File: src/rtl/x2050_pkg.sv
// Shared definitions for the 2050 break-in request stage.
// Holds the arbiter state type, routine bit indices and the default delay.
package x2050_pkg;

    localparam int NREQ        = 4;
    localparam int DLY_DEFAULT = 3;

    // Routine request bit positions; bit 0 has the highest priority.
    localparam int RTN0 = 0;
    localparam int RTN1 = 1;
    localparam int RTN2 = 2;
    localparam int RTN3 = 3;

    typedef enum logic [1:0] {
        IDLE    = 2'd0,
        PRESENT = 2'd1,
        RECD    = 2'd2,
        WAITFC  = 2'd3
    } brq_state_t;

endpackage

File: src/rtl/x2050brq_if.sv
// Request/acknowledge bundle between the break-in request stage and
// the ROS/channel side. slave = x2050brq, master = the driving side.
interface x2050brq_if;
    import x2050_pkg::*;

    logic            i_ros_advance;
    logic [NREQ-1:0] i_chan_req;
    logic [NREQ-1:0] i_sched_req;
    logic            i_mem_busy;
    logic            i_routine_recd;
    logic            i_firstcycle;
    logic [NREQ-1:0] o_routine_requesting;
    logic [NREQ-1:0] o_pending;
    logic [NREQ-1:0] o_delay_active;
    logic            o_busy;

    modport master (
        output i_ros_advance, i_chan_req, i_sched_req,
        output i_mem_busy, i_routine_recd, i_firstcycle,
        input  o_routine_requesting, o_pending,
        input  o_delay_active, o_busy
    );

    modport slave (
        input  i_ros_advance, i_chan_req, i_sched_req,
        input  i_mem_busy, i_routine_recd, i_firstcycle,
        output o_routine_requesting, o_pending,
        output o_delay_active, o_busy
    );

endinterface

File: src/rtl/x2050brq_dly.sv
// One delayed-request counter. A schedule pulse loads DLY; each ROS
// advance counts down and the 1->0 step raises o_expire for that cycle.
// Ports: i_clk, i_reset, i_adv, i_sched in; o_active, o_expire out.
module x2050brq_dly
    import x2050_pkg::*;
#(
    parameter int DLY = DLY_DEFAULT
) (
    input  logic i_clk,
    input  logic i_reset,
    input  logic i_adv,
    input  logic i_sched,
    output logic o_active,
    output logic o_expire
);

    logic [3:0] cnt_q;
    logic [3:0] cnt_d;

    always_comb begin
        cnt_d    = cnt_q;
        o_expire = 1'b0;
        if (i_adv) begin
            // A fresh schedule always restarts, even mid-count.
            if (i_sched) begin
                cnt_d = 4'(DLY);
            end else if (cnt_q != 4'd0) begin
                cnt_d    = cnt_q - 4'd1;
                o_expire = (cnt_q == 4'd1);
            end
        end
    end

    always_ff @(posedge i_clk or posedge i_reset) begin
        if (i_reset) cnt_q <= '0;
        else         cnt_q <= cnt_d;
    end

    assign o_active = (cnt_q != 4'd0);

endmodule

File: src/rtl/x2050brq.sv
// Break-in request stage: latches immediate and delayed routine
// requests, grants the lowest-index one and holds it one-hot until the
// ROS acknowledges with routine-received and first-cycle.
// Ports: i_clk, i_reset (async, active-high); brq bundle (slave side).
module x2050brq
    import x2050_pkg::*;
#(
    parameter int DLY = DLY_DEFAULT
) (
    input  logic        i_clk,
    input  logic        i_reset,
    x2050brq_if.slave   brq
);

    brq_state_t      state_q, state_d;
    logic [NREQ-1:0] grant_q, grant_d;
    logic [NREQ-1:0] pending_q, pending_d;
    logic [NREQ-1:0] req_q, req_d;
    logic            busy_q, busy_d;
    logic [NREQ-1:0] active;
    logic [NREQ-1:0] expire;
    logic [NREQ-1:0] pick;
    logic [NREQ-1:0] clr;

    for (genvar g = 0; g < NREQ; g++) begin : g_dly
        x2050brq_dly #(.DLY(DLY)) u_dly (
            .i_clk    (i_clk),
            .i_reset  (i_reset),
            .i_adv    (brq.i_ros_advance),
            .i_sched  (brq.i_sched_req[g]),
            .o_active (active[g]),
            .o_expire (expire[g])
        );
    end

    // Lowest set bit of pending wins.
    always_comb begin
        pick = '0;
        for (int i = NREQ - 1; i >= 0; i--) begin
            if (pending_q[i]) begin
                pick    = '0;
                pick[i] = 1'b1;
            end
        end
    end

    always_comb begin
        state_d = state_q;
        grant_d = grant_q;
        clr     = '0;
        if (brq.i_ros_advance) begin
            unique case (state_q)
                IDLE: begin
                    if (pending_q != '0 && !brq.i_mem_busy) begin
                        grant_d = pick;
                        state_d = PRESENT;
                    end
                end
                PRESENT: begin
                    if (brq.i_routine_recd) begin
                        clr     = grant_q;
                        state_d = RECD;
                    end
                end
                RECD: begin
                    if (!brq.i_routine_recd)
                        state_d = brq.i_firstcycle ? IDLE : WAITFC;
                end
                WAITFC: begin
                    if (brq.i_firstcycle) state_d = IDLE;
                end
                default: state_d = IDLE;
            endcase
        end
    end

    // New requests are ORed in after the acknowledge clear: set wins.
    always_comb begin
        pending_d = pending_q;
        if (brq.i_ros_advance)
            pending_d = (pending_q & ~clr) | brq.i_chan_req | expire;
    end

    always_comb begin
        req_d  = '0;
        busy_d = (state_d != IDLE);
        if (state_d == PRESENT || state_d == RECD) req_d = grant_d;
    end

    always_ff @(posedge i_clk or posedge i_reset) begin
        if (i_reset) begin
            state_q   <= IDLE;
            grant_q   <= '0;
            pending_q <= '0;
            req_q     <= '0;
            busy_q    <= 1'b0;
        end else begin
            state_q   <= state_d;
            grant_q   <= grant_d;
            pending_q <= pending_d;
            req_q     <= req_d;
            busy_q    <= busy_d;
        end
    end

    assign brq.o_routine_requesting = req_q;
    assign brq.o_pending            = pending_q;
    assign brq.o_delay_active       = active;
    assign brq.o_busy               = busy_q;

endmodule

File: src/flat_wrapper.sv
// flat-port wrapper written by rule: the top's interface ports become plain ports
module x2050brq_flat import x2050_pkg::*;
#(
    parameter int DLY = DLY_DEFAULT
)
  (i_clk, i_reset, brq_i_ros_advance, brq_i_chan_req, brq_i_sched_req, brq_i_mem_busy, brq_i_routine_recd, brq_i_firstcycle, brq_o_routine_requesting, brq_o_pending, brq_o_delay_active, brq_o_busy);
  x2050brq_if brq_i ();
  input  logic i_clk;
  input  logic i_reset;
  input wire logic [$bits(brq_i.i_ros_advance)-1:0] brq_i_ros_advance;
  input wire logic [$bits(brq_i.i_chan_req)-1:0] brq_i_chan_req;
  input wire logic [$bits(brq_i.i_sched_req)-1:0] brq_i_sched_req;
  input wire logic [$bits(brq_i.i_mem_busy)-1:0] brq_i_mem_busy;
  input wire logic [$bits(brq_i.i_routine_recd)-1:0] brq_i_routine_recd;
  input wire logic [$bits(brq_i.i_firstcycle)-1:0] brq_i_firstcycle;
  output wire logic [$bits(brq_i.o_routine_requesting)-1:0] brq_o_routine_requesting;
  output wire logic [$bits(brq_i.o_pending)-1:0] brq_o_pending;
  output wire logic [$bits(brq_i.o_delay_active)-1:0] brq_o_delay_active;
  output wire logic [$bits(brq_i.o_busy)-1:0] brq_o_busy;
  assign brq_i.i_ros_advance = brq_i_ros_advance;
  assign brq_i.i_chan_req = brq_i_chan_req;
  assign brq_i.i_sched_req = brq_i_sched_req;
  assign brq_i.i_mem_busy = brq_i_mem_busy;
  assign brq_i.i_routine_recd = brq_i_routine_recd;
  assign brq_i.i_firstcycle = brq_i_firstcycle;
  assign brq_o_routine_requesting = brq_i.o_routine_requesting;
  assign brq_o_pending = brq_i.o_pending;
  assign brq_o_delay_active = brq_i.o_delay_active;
  assign brq_o_busy = brq_i.o_busy;
  x2050brq #(.DLY(DLY)) u_core (.i_clk(i_clk), .i_reset(i_reset), .brq(brq_i));
endmodule
File: config.mk
export PLATFORM = ihp-sg13g2
export DESIGN_NAME = x2050brq_flat
export DESIGN_NICKNAME = d
export VERILOG_FILES = /design/src/rtl/x2050_pkg.sv /design/src/rtl/x2050brq_if.sv /design/src/rtl/x2050brq_dly.sv /design/src/rtl/x2050brq.sv /design/src/flat_wrapper.sv
export SDC_FILE = /design/constraint.sdc
export NUM_CORES = 1
export LEC_CHECK = 0
export ABC_CLOCK_PERIOD_IN_PS = 1500
export BUFFER_PORTS_ARGS = -buffer_cell sg13g2_buf_2
export CORE_MARGIN = 20
export CORE_UTILIZATION = 40
export CTS_CLUSTER_DIAMETER = 100
export DETAILED_ROUTE_END_ITERATION = 8
export PLACE_DENSITY = 0.62
export SLEW_MARGIN = 0
export SYNTH_ARGS = -nofsm -noshare
export SYNTH_HDL_FRONTEND = slang
export SYNTH_SLANG_ARGS = --single-unit
export TNS_END_PERCENT = 10
File: constraint.sdc
create_clock -name i_clk -period 1.5 [get_ports i_clk]
set_clock_uncertainty 0.15 [all_clocks]
set_input_delay 0.3 -clock i_clk [delete_from_list [all_inputs] [get_ports i_clk]]
set_output_delay 0.3 -clock i_clk [all_outputs]
set_load 0.005 [all_outputs]
==> results of run 1 <==
==> power by group <==
group	internal [mW]	switching (mW)	total (mW)
clock network	0.221	0.185	0.406
registers	1.32	0.0830	1.40
logic	0.170	0.188	0.358
total	1.71	0.456	2.16
==> logic make-up (layout without fill, tap and decap cells) <==
family,Yosys count,in the layout,share of synthesized area [%]
DFF,31,31,55.58
xor gates and xnor gates,1,1,0.5312
AOI/OAI and AO/OA,51,51,17.52
and+or+nand+nor,64,64,20.19
buffers and inverters,22,60,4.848
muxes,2,2,1.328
==> worst register-to-register path, stage by stage, from the launching register on <==
cell	delay, ns
dfrbpq_1	0.24
or4_1	0.22
and3_1	0.10
nand3b_1	0.16
xnor2_1	0.19
and2_1	0.13
==> state kept, by name (all words and copies together) (netlist names) <==
signal and cells:
u_core.brq.o_busy 1, u_core.brq.o_pending 4, u_core.brq.o_routine_requesting 4, u_core.g_dly.u_dly.cnt_q 16, u_core.grant_q 4, u_core.state_q 2
==> layer usage <==
| metal | up-vias | GRT usage (%) | part of all wire, % |
|---|---|---|---|
| Metal5 | - | 0 | 0.26 |
| Metal3 | 34 | 7.133 | 45 |
| Metal4 | 2 | 0.06180 | 2.8 |
| Metal1 | 684 | - | - |
| Metal2 | 586 | 12.02 | 52 |
==> area by class of cell <==
| class | instances | share of cell area, % |
|---|---|---|
| Inverter | 15 | 2.616 |
| Timing Repair Buffer | 35 | 9.709 |
| Multi-Input combinational cell | 118 | 34.65 |
| Clock inverter | 1 | 0.1744 |
| Clock buffer | 9 | 4.186 |
| Sequential cell | 31 | 48.66 |
==> through the flow <==
step | total power [mW] | area [um2] | setup WS, ns | utilization (%) | hold WS [ns]
floorplan | 1.629 | 2732 | 0.3060 | - | 0.1149
global placement | 1.754 | 2985 | 0.1760 | 45.81 | 0.1248
detailed placement | 1.771 | 2985 | 0.1146 | 45.81 | 0.1310
CTS | 2.182 | 3121 | 0.1800 | 47.90 | 0.1161
global route | 2.264 | 3121 | 0.1333 | 47.90 | 0.1202
finish | 2.164 | 3121 | 0.1935 | 47.90 | 0.1266
==> final timing paths <==
path / startpoint / end / slack [ns] / cells past startpoint
worst min-delay path: brq_i_chan_req[3] / u_core.brq.o_pending[3]$_DFFE_PP0P_ / 0.13 / 3
max in group asynchronous: i_reset / u_core.g_dly[1].u_dly.cnt_q[0]$_DFFE_PP0P_ / 0.66 / 3
worst max-delay path: u_core.brq.o_pending[0]$_DFFE_PP0P_ / u_core.brq.o_routine_requesting[1]$_DFF_PP0_ / 0.19 / 5
min in group asynchronous: i_reset / u_core.g_dly[3].u_dly.cnt_q[2]$_DFFE_PP0P_ / 0.23 / 2
worst min register to register: u_core.g_dly[1].u_dly.cnt_q[3]$_DFFE_PP0P_ / u_core.g_dly[1].u_dly.cnt_q[3]$_DFFE_PP0P_ / 0.14 / 1
worst max register to register: u_core.brq.o_pending[0]$_DFFE_PP0P_ / u_core.brq.o_routine_requesting[1]$_DFF_PP0_ / 0.19 / 5
==> synthesized netlist by cell type <==
cell type  instances
inv_1             15
nor2b_2            1
xnor2_1            1
buf_1              7
nand2b_1           1
mux2_1             2
a22oi_1            5
nor3_1            10
or4_1              1
a21o_1             2
or2_2              1
o21ai_1           35
nor2_1            11
nand2_1           16
dfrbpq_1          31
nand4_1            1
nand3_1            5
nand3b_1           1
and3_1             1
nor2b_1            6
a21oi_1            9
and2_1             9
==> results.md, run 1 <==
- CTS Root Cell: buf_4
- Crit path required time: roughly 1.4 ns
- Vias/cell: 6.249
- Clock transition at path regs: around 0.04 ns
- CP bufs+invs: 0
- Final Setup Violations: 0
- Syn nets: ~190
- Worst Setup Path Type: register to register
- CP max-delay cell: dfrbpq_1
- Floorplan core area: around 6500 um2
- Total CTS buffers: 9
- # DRC: 0
- Final period util: approximately 87%
- Metal2 WL: roughly 2600 um
- Area delta synth->final: 14.21%
- Port Buffers: 26
- Crit path max fanout: 7
- First drt pass iteration count: 5
- Antenna Nets Post-Route: 0
- Pwr per Cell Area: just under 700 nW/um2
- Ys Warns: 1
- Initial core utilization: a little over two fifths
- Mapped Area: between 2000 and 3000 um2
- Initial DRC count: 71
- Layout Cells excl Fill: 209
- Number of global-route vias before repair: between 1000 and 1500
- CTS sink count: 31
- Worst-skew pair later-pin latency: 0.21 ns
- Hold Path Class: primary input to register
- Largest cells by area after synthesis: dfrbpq_1 (56%), o21ai_1 (12%), nand2_1 (4.2%), nor3_1 (3.3%), a21oi_1 (3.0%)
- Post-Syn Area per Cell: 15.98 um2
- Clk buf depth: 2
- Antenna diodes: 0
- Die height: roughly 120 um
- Worst Max-Slew Pin Slew: 0.2400 ns
- IO Count: 27
- Max-cap violations: 0
- Commonest cells after routing, fill and taps aside: o21ai_1 (35), dfrbpq_1 (31), buf_2 (27)
- Metal3 routed WL: 2201 um
- Vias: 1306
- Cell family with most CP delay: simple AND/OR/NAND/NOR gates
- Final min period: between 1 and 1.5 ns
- FF/Latch Area: about 1500 um2
- Hold Vio Cnt, Final: 0
- Rel. slew slack: about 90%
- FP Rows: 21
- Routability congestion estimate from global placement: 0.5083
- Top-area cell type share of the netlist area: between 50% and 60%
- Total wire length: a little under 5000 um
- CTS resizes: 0
- Fillers: approximately 400
- Max Fclk: approximately 0.77 GHz
- Max-fanout violation count: 0
- Leak: between 200 and 250 nW
- # Taps: 0
- Final nets: between 200 and 250
- GRT Total Usage: around 4.6%
- Critical Path End Type: register
- Multi-input gate area: about 1100 um2
- Max-slew violations: 0
- Crit path launch type: register
- Metal4 WL post-DR: about 140 um
- Grt total ovfl: 0
- Largest net degree at the start of global routing: 9
- H-tree depth: 3
- Wirelength per Cell: 23.62 um
- Highest ir drop seen on vdd: 4.097 mV
- Share of layout cells above drive strength 1: 18.18%
- FF+latch count, synth: 31
- Slowest Stage Delay on Critical Path: between 0.2 and 0.25 ns
- Crit path DAT: about 1.3 ns
- Width of the die: ~120 um
- Status: finished clean
- Die area: ~15000 um2
- Part of the Yosys area used for sequential elements: a little under three fifths
- DP HPWL: around 3800 um
- First-pass GRT wire length: 7761 um
- Commonest non-fill, non-tap cell in the layout: o21ai_1
- Setup Buffers After CTS: 0
- Library cells used by synthesis: 22
- # placed instances: 199
- RSZ-0062 raised after global routing: false
- # hold bufs at CTS: 0
- Worst-path cell chain: or4_1 -> and3_1 -> nand3b_1 -> xnor2_1 -> and2_1
- Top cell type by total area after synthesis: dfrbpq_1
- Total negative setup slack: 0 ns
- Post-Syn Instances: 171
- Initial antenna violation count: 0
- CTS tree: built
Power figures use the tool's default switching activity.
==> run 2: changes to the inputs <==
--- a/config.mk
+++ b/config.mk
@@ -5,7 +5,7 @@
 export SDC_FILE = /design/constraint.sdc
 export NUM_CORES = 1
 export LEC_CHECK = 0
-export ABC_CLOCK_PERIOD_IN_PS = 1500
+export ABC_CLOCK_PERIOD_IN_PS = 1600
 export BUFFER_PORTS_ARGS = -buffer_cell sg13g2_buf_2
 export CORE_MARGIN = 20
 export CORE_UTILIZATION = 40
==> constraint.sdc (replaced) <==
create_clock -name i_clk -period 1.6 [get_ports i_clk]
set_clock_uncertainty 0.15 [all_clocks]
set_input_delay 0.32 -clock i_clk [delete_from_list [all_inputs] [get_ports i_clk]]
set_output_delay 0.32 -clock i_clk [all_outputs]
set_load 0.005 [all_outputs]
==> run 2 against run 1 <==
  * Wire length is 0.89% higher
  * Final cell count unchanged
  * Largest power group unchanged
  * Critical path depth decreased by 2
  * Die area stayed put
  * Largest cell class unchanged
  * Critical path type is now register to output pin
  * Via count down 1.2%
  * Sequential power fell by 6%
==> results.md, run 2 (same netlist as run 1, synthesis figures left out) <==
- Status: finished clean
- Grt total ovfl: 0
- Hold Vio Cnt, Final: 0
- Final Setup Violations: 0
- Fillers: between 300 and 400
- Crit path DAT: 0.87 ns
- Vias/cell: 6.172
- Initial antenna violation count: 0
- Pwr per Cell Area: around 650 nW/um2
- Share of layout cells above drive strength 1: between 10% and 20%
- Cell family with most CP delay: simple AND/OR/NAND/NOR gates
- Final worst slack: between 0.2 and 0.3 ns
- CTS tree: built
- IO Count: 27
- Crit path launch type: register
- Port Buffers: 26
- # Taps: 0
- DP HPWL: ~3800 um
- Commonest cells after routing, fill and taps aside: o21ai_1 (35), dfrbpq_1 (31), buf_2 (26)
- CP max-delay cell: nor3_1
- Max Fclk: about 0.75 GHz
- Hold Slack: 0.1397 ns
- Max-cap violations: 0
- Setup Buffers After CTS: 0
- Die area: ~15000 um2
- CTS sink count: 31
- Max-slew violations: 0
- Final period util: roughly 84%
- Total negative setup slack: 0 ns
- Slowest Stage Delay on Critical Path: ~0.24 ns
- Total CTS buffers: 9
- Worst-path cell chain: nor3_1 -> nand2_1 -> buf_2
- Number of flip-flops in the largest register: 16
- Initial core utilization: about two fifths
- Dpl ws: 0.1359 ns
- FP Rows: 21
- Crit path required time: approximately 1.1 ns
- Width of the die: around 120 um
- Largest net degree at the start of global routing: 9
- Critical Path End Type: output pin
- Crit path max fanout: 6
- Post-route cell area: just over 3000 um2
- Area delta synth->final: 14.14%
- Final nets: between 200 and 250
- RSZ-0062 raised after global routing: false
- Worst Max-Slew Pin Slew: 0.2605 ns
- CTS resizes: 0
- Worst Setup Path Type: register to output pin
- FF/Latch Area: between 1500 and 2000 um2
- Clock transition at path regs: ~0.040 ns
- # hold bufs at CTS: 0
- Vias: approximately 1300
- Final min period: 1.342 ns
- GRT Total Usage: roughly 4.9%
- Antenna diodes: 0
- CTS Root Cell: buf_4
- First drt pass iteration count: 4
- Placed Instance Area: just under 3000 um2
- Die height: between 100 and 150 um
- Routability congestion estimate from global placement: around 0.5
- Wirelength per Cell: between 20 and 25 um
- Hold Path Class: register to register
- H-tree depth: 3
- Worst-skew pair later-pin latency: approximately 0.22 ns
- Clk buf depth: 2
- Initial DRC count: 141
- Biggest register: u_core.g_dly.u_dly.cnt_q
- # DRC: 0
- Highest ir drop seen on vdd: slightly below 3 mV
- Leak: ~230 nW
- Antenna Nets Post-Route: 0
- Multi-input gate area: 1081 um2
- Rel. slew slack: between 80% and 90%
- Floorplan core area: between 6000 and 7000 um2
- Number of global-route vias before repair: approximately 1300
- Total wire length: between 4000 and 5000 um
- Commonest non-fill, non-tap cell in the layout: o21ai_1
- Max-fanout violation count: 0
- CP bufs+invs: 1
- First-pass GRT wire length: between 8000 and 9000 um
-- run 2: changes by cell type in the layout (fill, tap and decap cells not counted) --
cell,change
buf_1,+1
buf_2,-1
-- run 2: stage by stage --
step / utilization [%] / std cells / total power [mW]
floorplan: - / 171 / 1.527
global placement: 45.78 / 199 / 1.644
detailed placement: 45.78 / 199 / 1.660
CTS: 47.87 / 209 / 2.050
global route: 47.87 / 209 / 2.137
finish: 47.87 / 209 / 2.028
-- run 2: area by class of cell --
| cell class | instances | area share (%) |
|---|---|---|
| Multi-Input combinational cell | 118 | 34.67 |
| Timing Repair Buffer | 35 | 9.657 |
| Inverter | 15 | 2.618 |
| Sequential cell | 31 | 48.69 |
| Clock buffer | 9 | 4.188 |
| Clock inverter | 1 | 0.1745 |
-- run 2: worst register-to-register path, stage delays in order (launching register included) --
cell      delay, ns
dfrbpq_1       0.23
or4_1          0.23
and3_1         0.10
nand3b_1       0.16
xnor2_1        0.19
and2_1         0.13
-- run 2: path summary, 6_finish.rpt --
check	from	to	slack [ns]	cells after the start
max	u_core.g_dly[2].u_dly.cnt_q[1]$_DFFE_PP0P_	brq_o_delay_active[2]	0.26	3
min	u_core.g_dly[0].u_dly.cnt_q[3]$_DFFE_PP0P_	u_core.g_dly[0].u_dly.cnt_q[3]$_DFFE_PP0P_	0.14	1
max reg2reg	u_core.brq.o_pending[0]$_DFFE_PP0P_	u_core.brq.o_routine_requesting[1]$_DFF_PP0_	0.30	5
min reg2reg	u_core.g_dly[0].u_dly.cnt_q[3]$_DFFE_PP0P_	u_core.g_dly[0].u_dly.cnt_q[3]$_DFFE_PP0P_	0.14	1
max in group asynchronous	i_reset	u_core.g_dly[0].u_dly.cnt_q[2]$_DFFE_PP0P_	0.72	3
min in group asynchronous	i_reset	u_core.g_dly[3].u_dly.cnt_q[1]$_DFFE_PP0P_	0.28	2
-- run 2: per-layer routing --
layer	wire length (um)	vias up	GRT usage (%)
Metal4	183	0	0
Metal2	2697	573	13.38
Metal5	0	-	0
Metal3	2099	35	7.156
Metal1	-	682	-
-- run 2: power breakdown --
part	switching [mW]	total [mW]	internal, mW
combinational	0.174	0.334	0.159
clock	0.175	0.382	0.207
sequential	0.0777	1.31	1.23
total	0.427	2.03	1.60
==> run 3: changes to the inputs <==
--- a/config.mk
+++ b/config.mk
@@ -5,13 +5,13 @@
 export SDC_FILE = /design/constraint.sdc
 export NUM_CORES = 1
 export LEC_CHECK = 0
-export ABC_CLOCK_PERIOD_IN_PS = 1600
+export ABC_CLOCK_PERIOD_IN_PS = 1200
 export BUFFER_PORTS_ARGS = -buffer_cell sg13g2_buf_2
 export CORE_MARGIN = 20
 export CORE_UTILIZATION = 40
 export CTS_CLUSTER_DIAMETER = 100
 export DETAILED_ROUTE_END_ITERATION = 8
-export PLACE_DENSITY = 0.62
+export PLACE_DENSITY = 0.64
 export SLEW_MARGIN = 0
 export SYNTH_ARGS = -nofsm -noshare
 export SYNTH_HDL_FRONTEND = slang
==> constraint.sdc (replaced) <==
create_clock -name i_clk -period 1.2 [get_ports i_clk]
set_clock_uncertainty 0.15 [all_clocks]
set_input_delay 0.24 -clock i_clk [delete_from_list [all_inputs] [get_ports i_clk]]
set_output_delay 0.24 -clock i_clk [all_outputs]
set_load 0.005 [all_outputs]
==> run 3 against run 2 <==
  * Die area unchanged
  * Non-clock buffer count grew 10
  * Combinational power rose by 47%
  * First-iteration DRC count decreased by 45%
  * Largest power group unchanged
==> results.md, run 3 (same netlist as run 1, synthesis figures left out) <==
- GRT Total Usage: 4.894%
- Worst reg2reg path endpoint: u_core.brq.o_routine_requesting[3]$_DFF_PP0_
- Final period util: around 100%
- # DRC: 0
- Die height: roughly 120 um
- Area delta synth->final: 17.66%
- Clk buf depth: 2
- Routability congestion estimate from global placement: roughly 0.52
- Metal4 WL post-DR: between 90 and 100 um
- Share of layout cells above drive strength 1: around a fifth
- Biggest register: u_core.g_dly.u_dly.cnt_q
- Hold Vio Cnt, Final: 0
- Pwr per Cell Area: between 800 and 900 nW/um2
- First drt pass iteration count: 4
- Hold Path Class: primary input to register
- Max-fanout violation count: 0
- Vias: roughly 1300
- Metal2 WL: ~2700 um
- CP bufs+invs: 0
- Worst-skew pair later-pin latency: about 0.22 ns
- Number of flip-flops in the largest register: 16
- H-tree depth: 3
- Tot Pwr: between 2 and 3 mW
- Commonest non-fill, non-tap cell in the layout: o21ai_1
- Worst Setup Path Type: register to register
- Wirelength per Cell: 23.27 um
- DP HPWL: roughly 4000 um
- Initial core utilization: 41.94%
- CP max-delay cell: or4_1
- Largest net degree at the start of global routing: 9
- Hold path cells: 3
- RSZ-0062 raised after global routing: true
- Total CTS buffers: 9
- # hold bufs at CTS: 0
- FF/Latch Area: about 1500 um2
- CTS Root Cell: buf_4
- # Taps: 0
- Rel. slew slack: around 92%
- Total wire length: around 5100 um
- Crit path launch type: register
- Crit path DAT: 1.15 ns
- FP Rows: 21
- Antenna Nets Post-Route: 0
- Grt total ovfl: 0
- # placed instances: approximately 210
- Die area: approximately 15000 um2
- Slowest Stage Delay on Critical Path: roughly 0.20 ns
- IO Count: 27
- Antenna diodes: 0
- Hold Path End: u_core.g_dly[2].u_dly.cnt_q[1]$_DFFE_PP0P_
- Port Buffers: 26
- Initial antenna violation count: 0
- Layout Cells excl Fill: around 220
- Multi-input gate area: between 1000 and 1500 um2
- Floorplan core area: between 6000 and 7000 um2
- Crit path required time: approximately 1.2 ns
- Max-slew violations: 0
- Width of the die: 122.7 um
- Final worst slack: between 0.003 and 0.004 ns
- Final Setup Violations: 0
- First-pass GRT wire length: 8078 um
- R2r worst-path depth: 5
- Crit path max fanout: 4
- Critical Path End Type: register
- Worst R2R Start: u_core.brq.o_pending[0]$_DFFE_PP0P_
- Cell family with most CP delay: simple AND/OR/NAND/NOR gates
- Final nets: between 200 and 250
- Final min period: around 1.2 ns
- Initial DRC count: between 70 and 80
- Metal3 routed WL: about 2300 um
- Status: finished clean
- Worst Max-Slew Pin Slew: ~0.19 ns
- Hold Startpoint: brq_i_sched_req[2]
- Number of global-route vias before repair: 1301
- Highest ir drop seen on vdd: about 2.6 mV
- Vias/cell: between 6 and 7
- Max Fclk: between 0.8 and 0.9 GHz
- Fillers: 392
- CTS tree: built
- Dpl ws: -0.02918 ns
- CTS sink count: 31
- Max-cap violations: 0
- Commonest cells after routing, fill and taps aside: o21ai_1 (35), buf_2 (30), dfrbpq_1 (30)
- Leak: 220.3 nW
- Clock transition at path regs: roughly 0.040 ns
- FF-to-FF setup slack: 0.004 ns
- Worst-path cell chain: or4_1 -> and3_1 -> nand3b_1 -> xnor2_1 -> and2_1
[run 3: changes by cell type in the layout (fill, tap and decap cells not counted), sizes merged]
cell | before | now
buf | 44 | 54
[run 3: per-stage QoR]
stage	hold WS [ns]	cell area (um2)	util (%)	setup TNS, ns
after global routing	0.05677	3215	49.35	-0.1391
final	0.06929	3215	49.35	0
after floorplan	0.1149	2732	-	0
after detailed placement	0.1318	3063	47.01	-0.1110
after CTS	0.05425	3206	49.21	0
after global placement	0.1275	3063	47.01	0
[run 3: worst max-delay path by stage]
stage                                              startpoint                                      endpoint  slack [ns]  cells past startpoint
final                     u_core.brq.o_pending[0]$_DFFE_PP0P_  u_core.brq.o_routine_requesting[3]$_DFF_PP0_       0.004                      5
after global routing      u_core.brq.o_pending[0]$_DFFE_PP0P_  u_core.brq.o_routine_requesting[3]$_DFF_PP0_       -0.05                      5
after floorplan           u_core.brq.o_pending[0]$_DFFE_PP0P_  u_core.brq.o_routine_requesting[0]$_DFF_PP0_        0.06                      5
after detailed placement                    brq_i_ros_advance  u_core.brq.o_routine_requesting[2]$_DFF_PP0_       -0.03                      6
after CTS                 u_core.brq.o_pending[0]$_DFFE_PP0P_  u_core.brq.o_routine_requesting[2]$_DFF_PP0_        0.01                      5
after global placement                      brq_i_ros_advance  u_core.brq.o_routine_requesting[2]$_DFF_PP0_        0.02                      6
[run 3: area by class of cell]
cell class | count | area share, %
clock buffers | 9 | 4.063
flip-flops and latches | 31 | 47.29
multi-input cells | 118 | 33.86
repair buffers | 45 | 12.08
clock inverters | 1 | 0.1693
inverters | 15 | 2.540
[run 3: routing by layer]
layer	vias to the layer above	share of wire (%)	global-route usage, %
Metal1	701	-	-
Metal2	614	53	12.95
Metal3	33	45	7.341
Metal4	0	1.9	0
Metal5	-	0	0
[run 3: worst min-delay path, delay by kind of cell]
kind	cells	cell delay, ns
AOI/OAI and AO/OA	1	0.04
buffers and inverters	2	0.12
[run 3: repair_timing]
item	CTS	global route
hold endpoints to repair	0	0
gates resized for setup	1	1
pin swaps	0	6
endpoints found under the setup margin	1	4
setup buffers	0	1
[run 3: report_power, final]
group	switching, mW	internal [mW]
Sequential	0.0957	1.65
Combinational	0.256	0.235
Clock	0.234	0.276
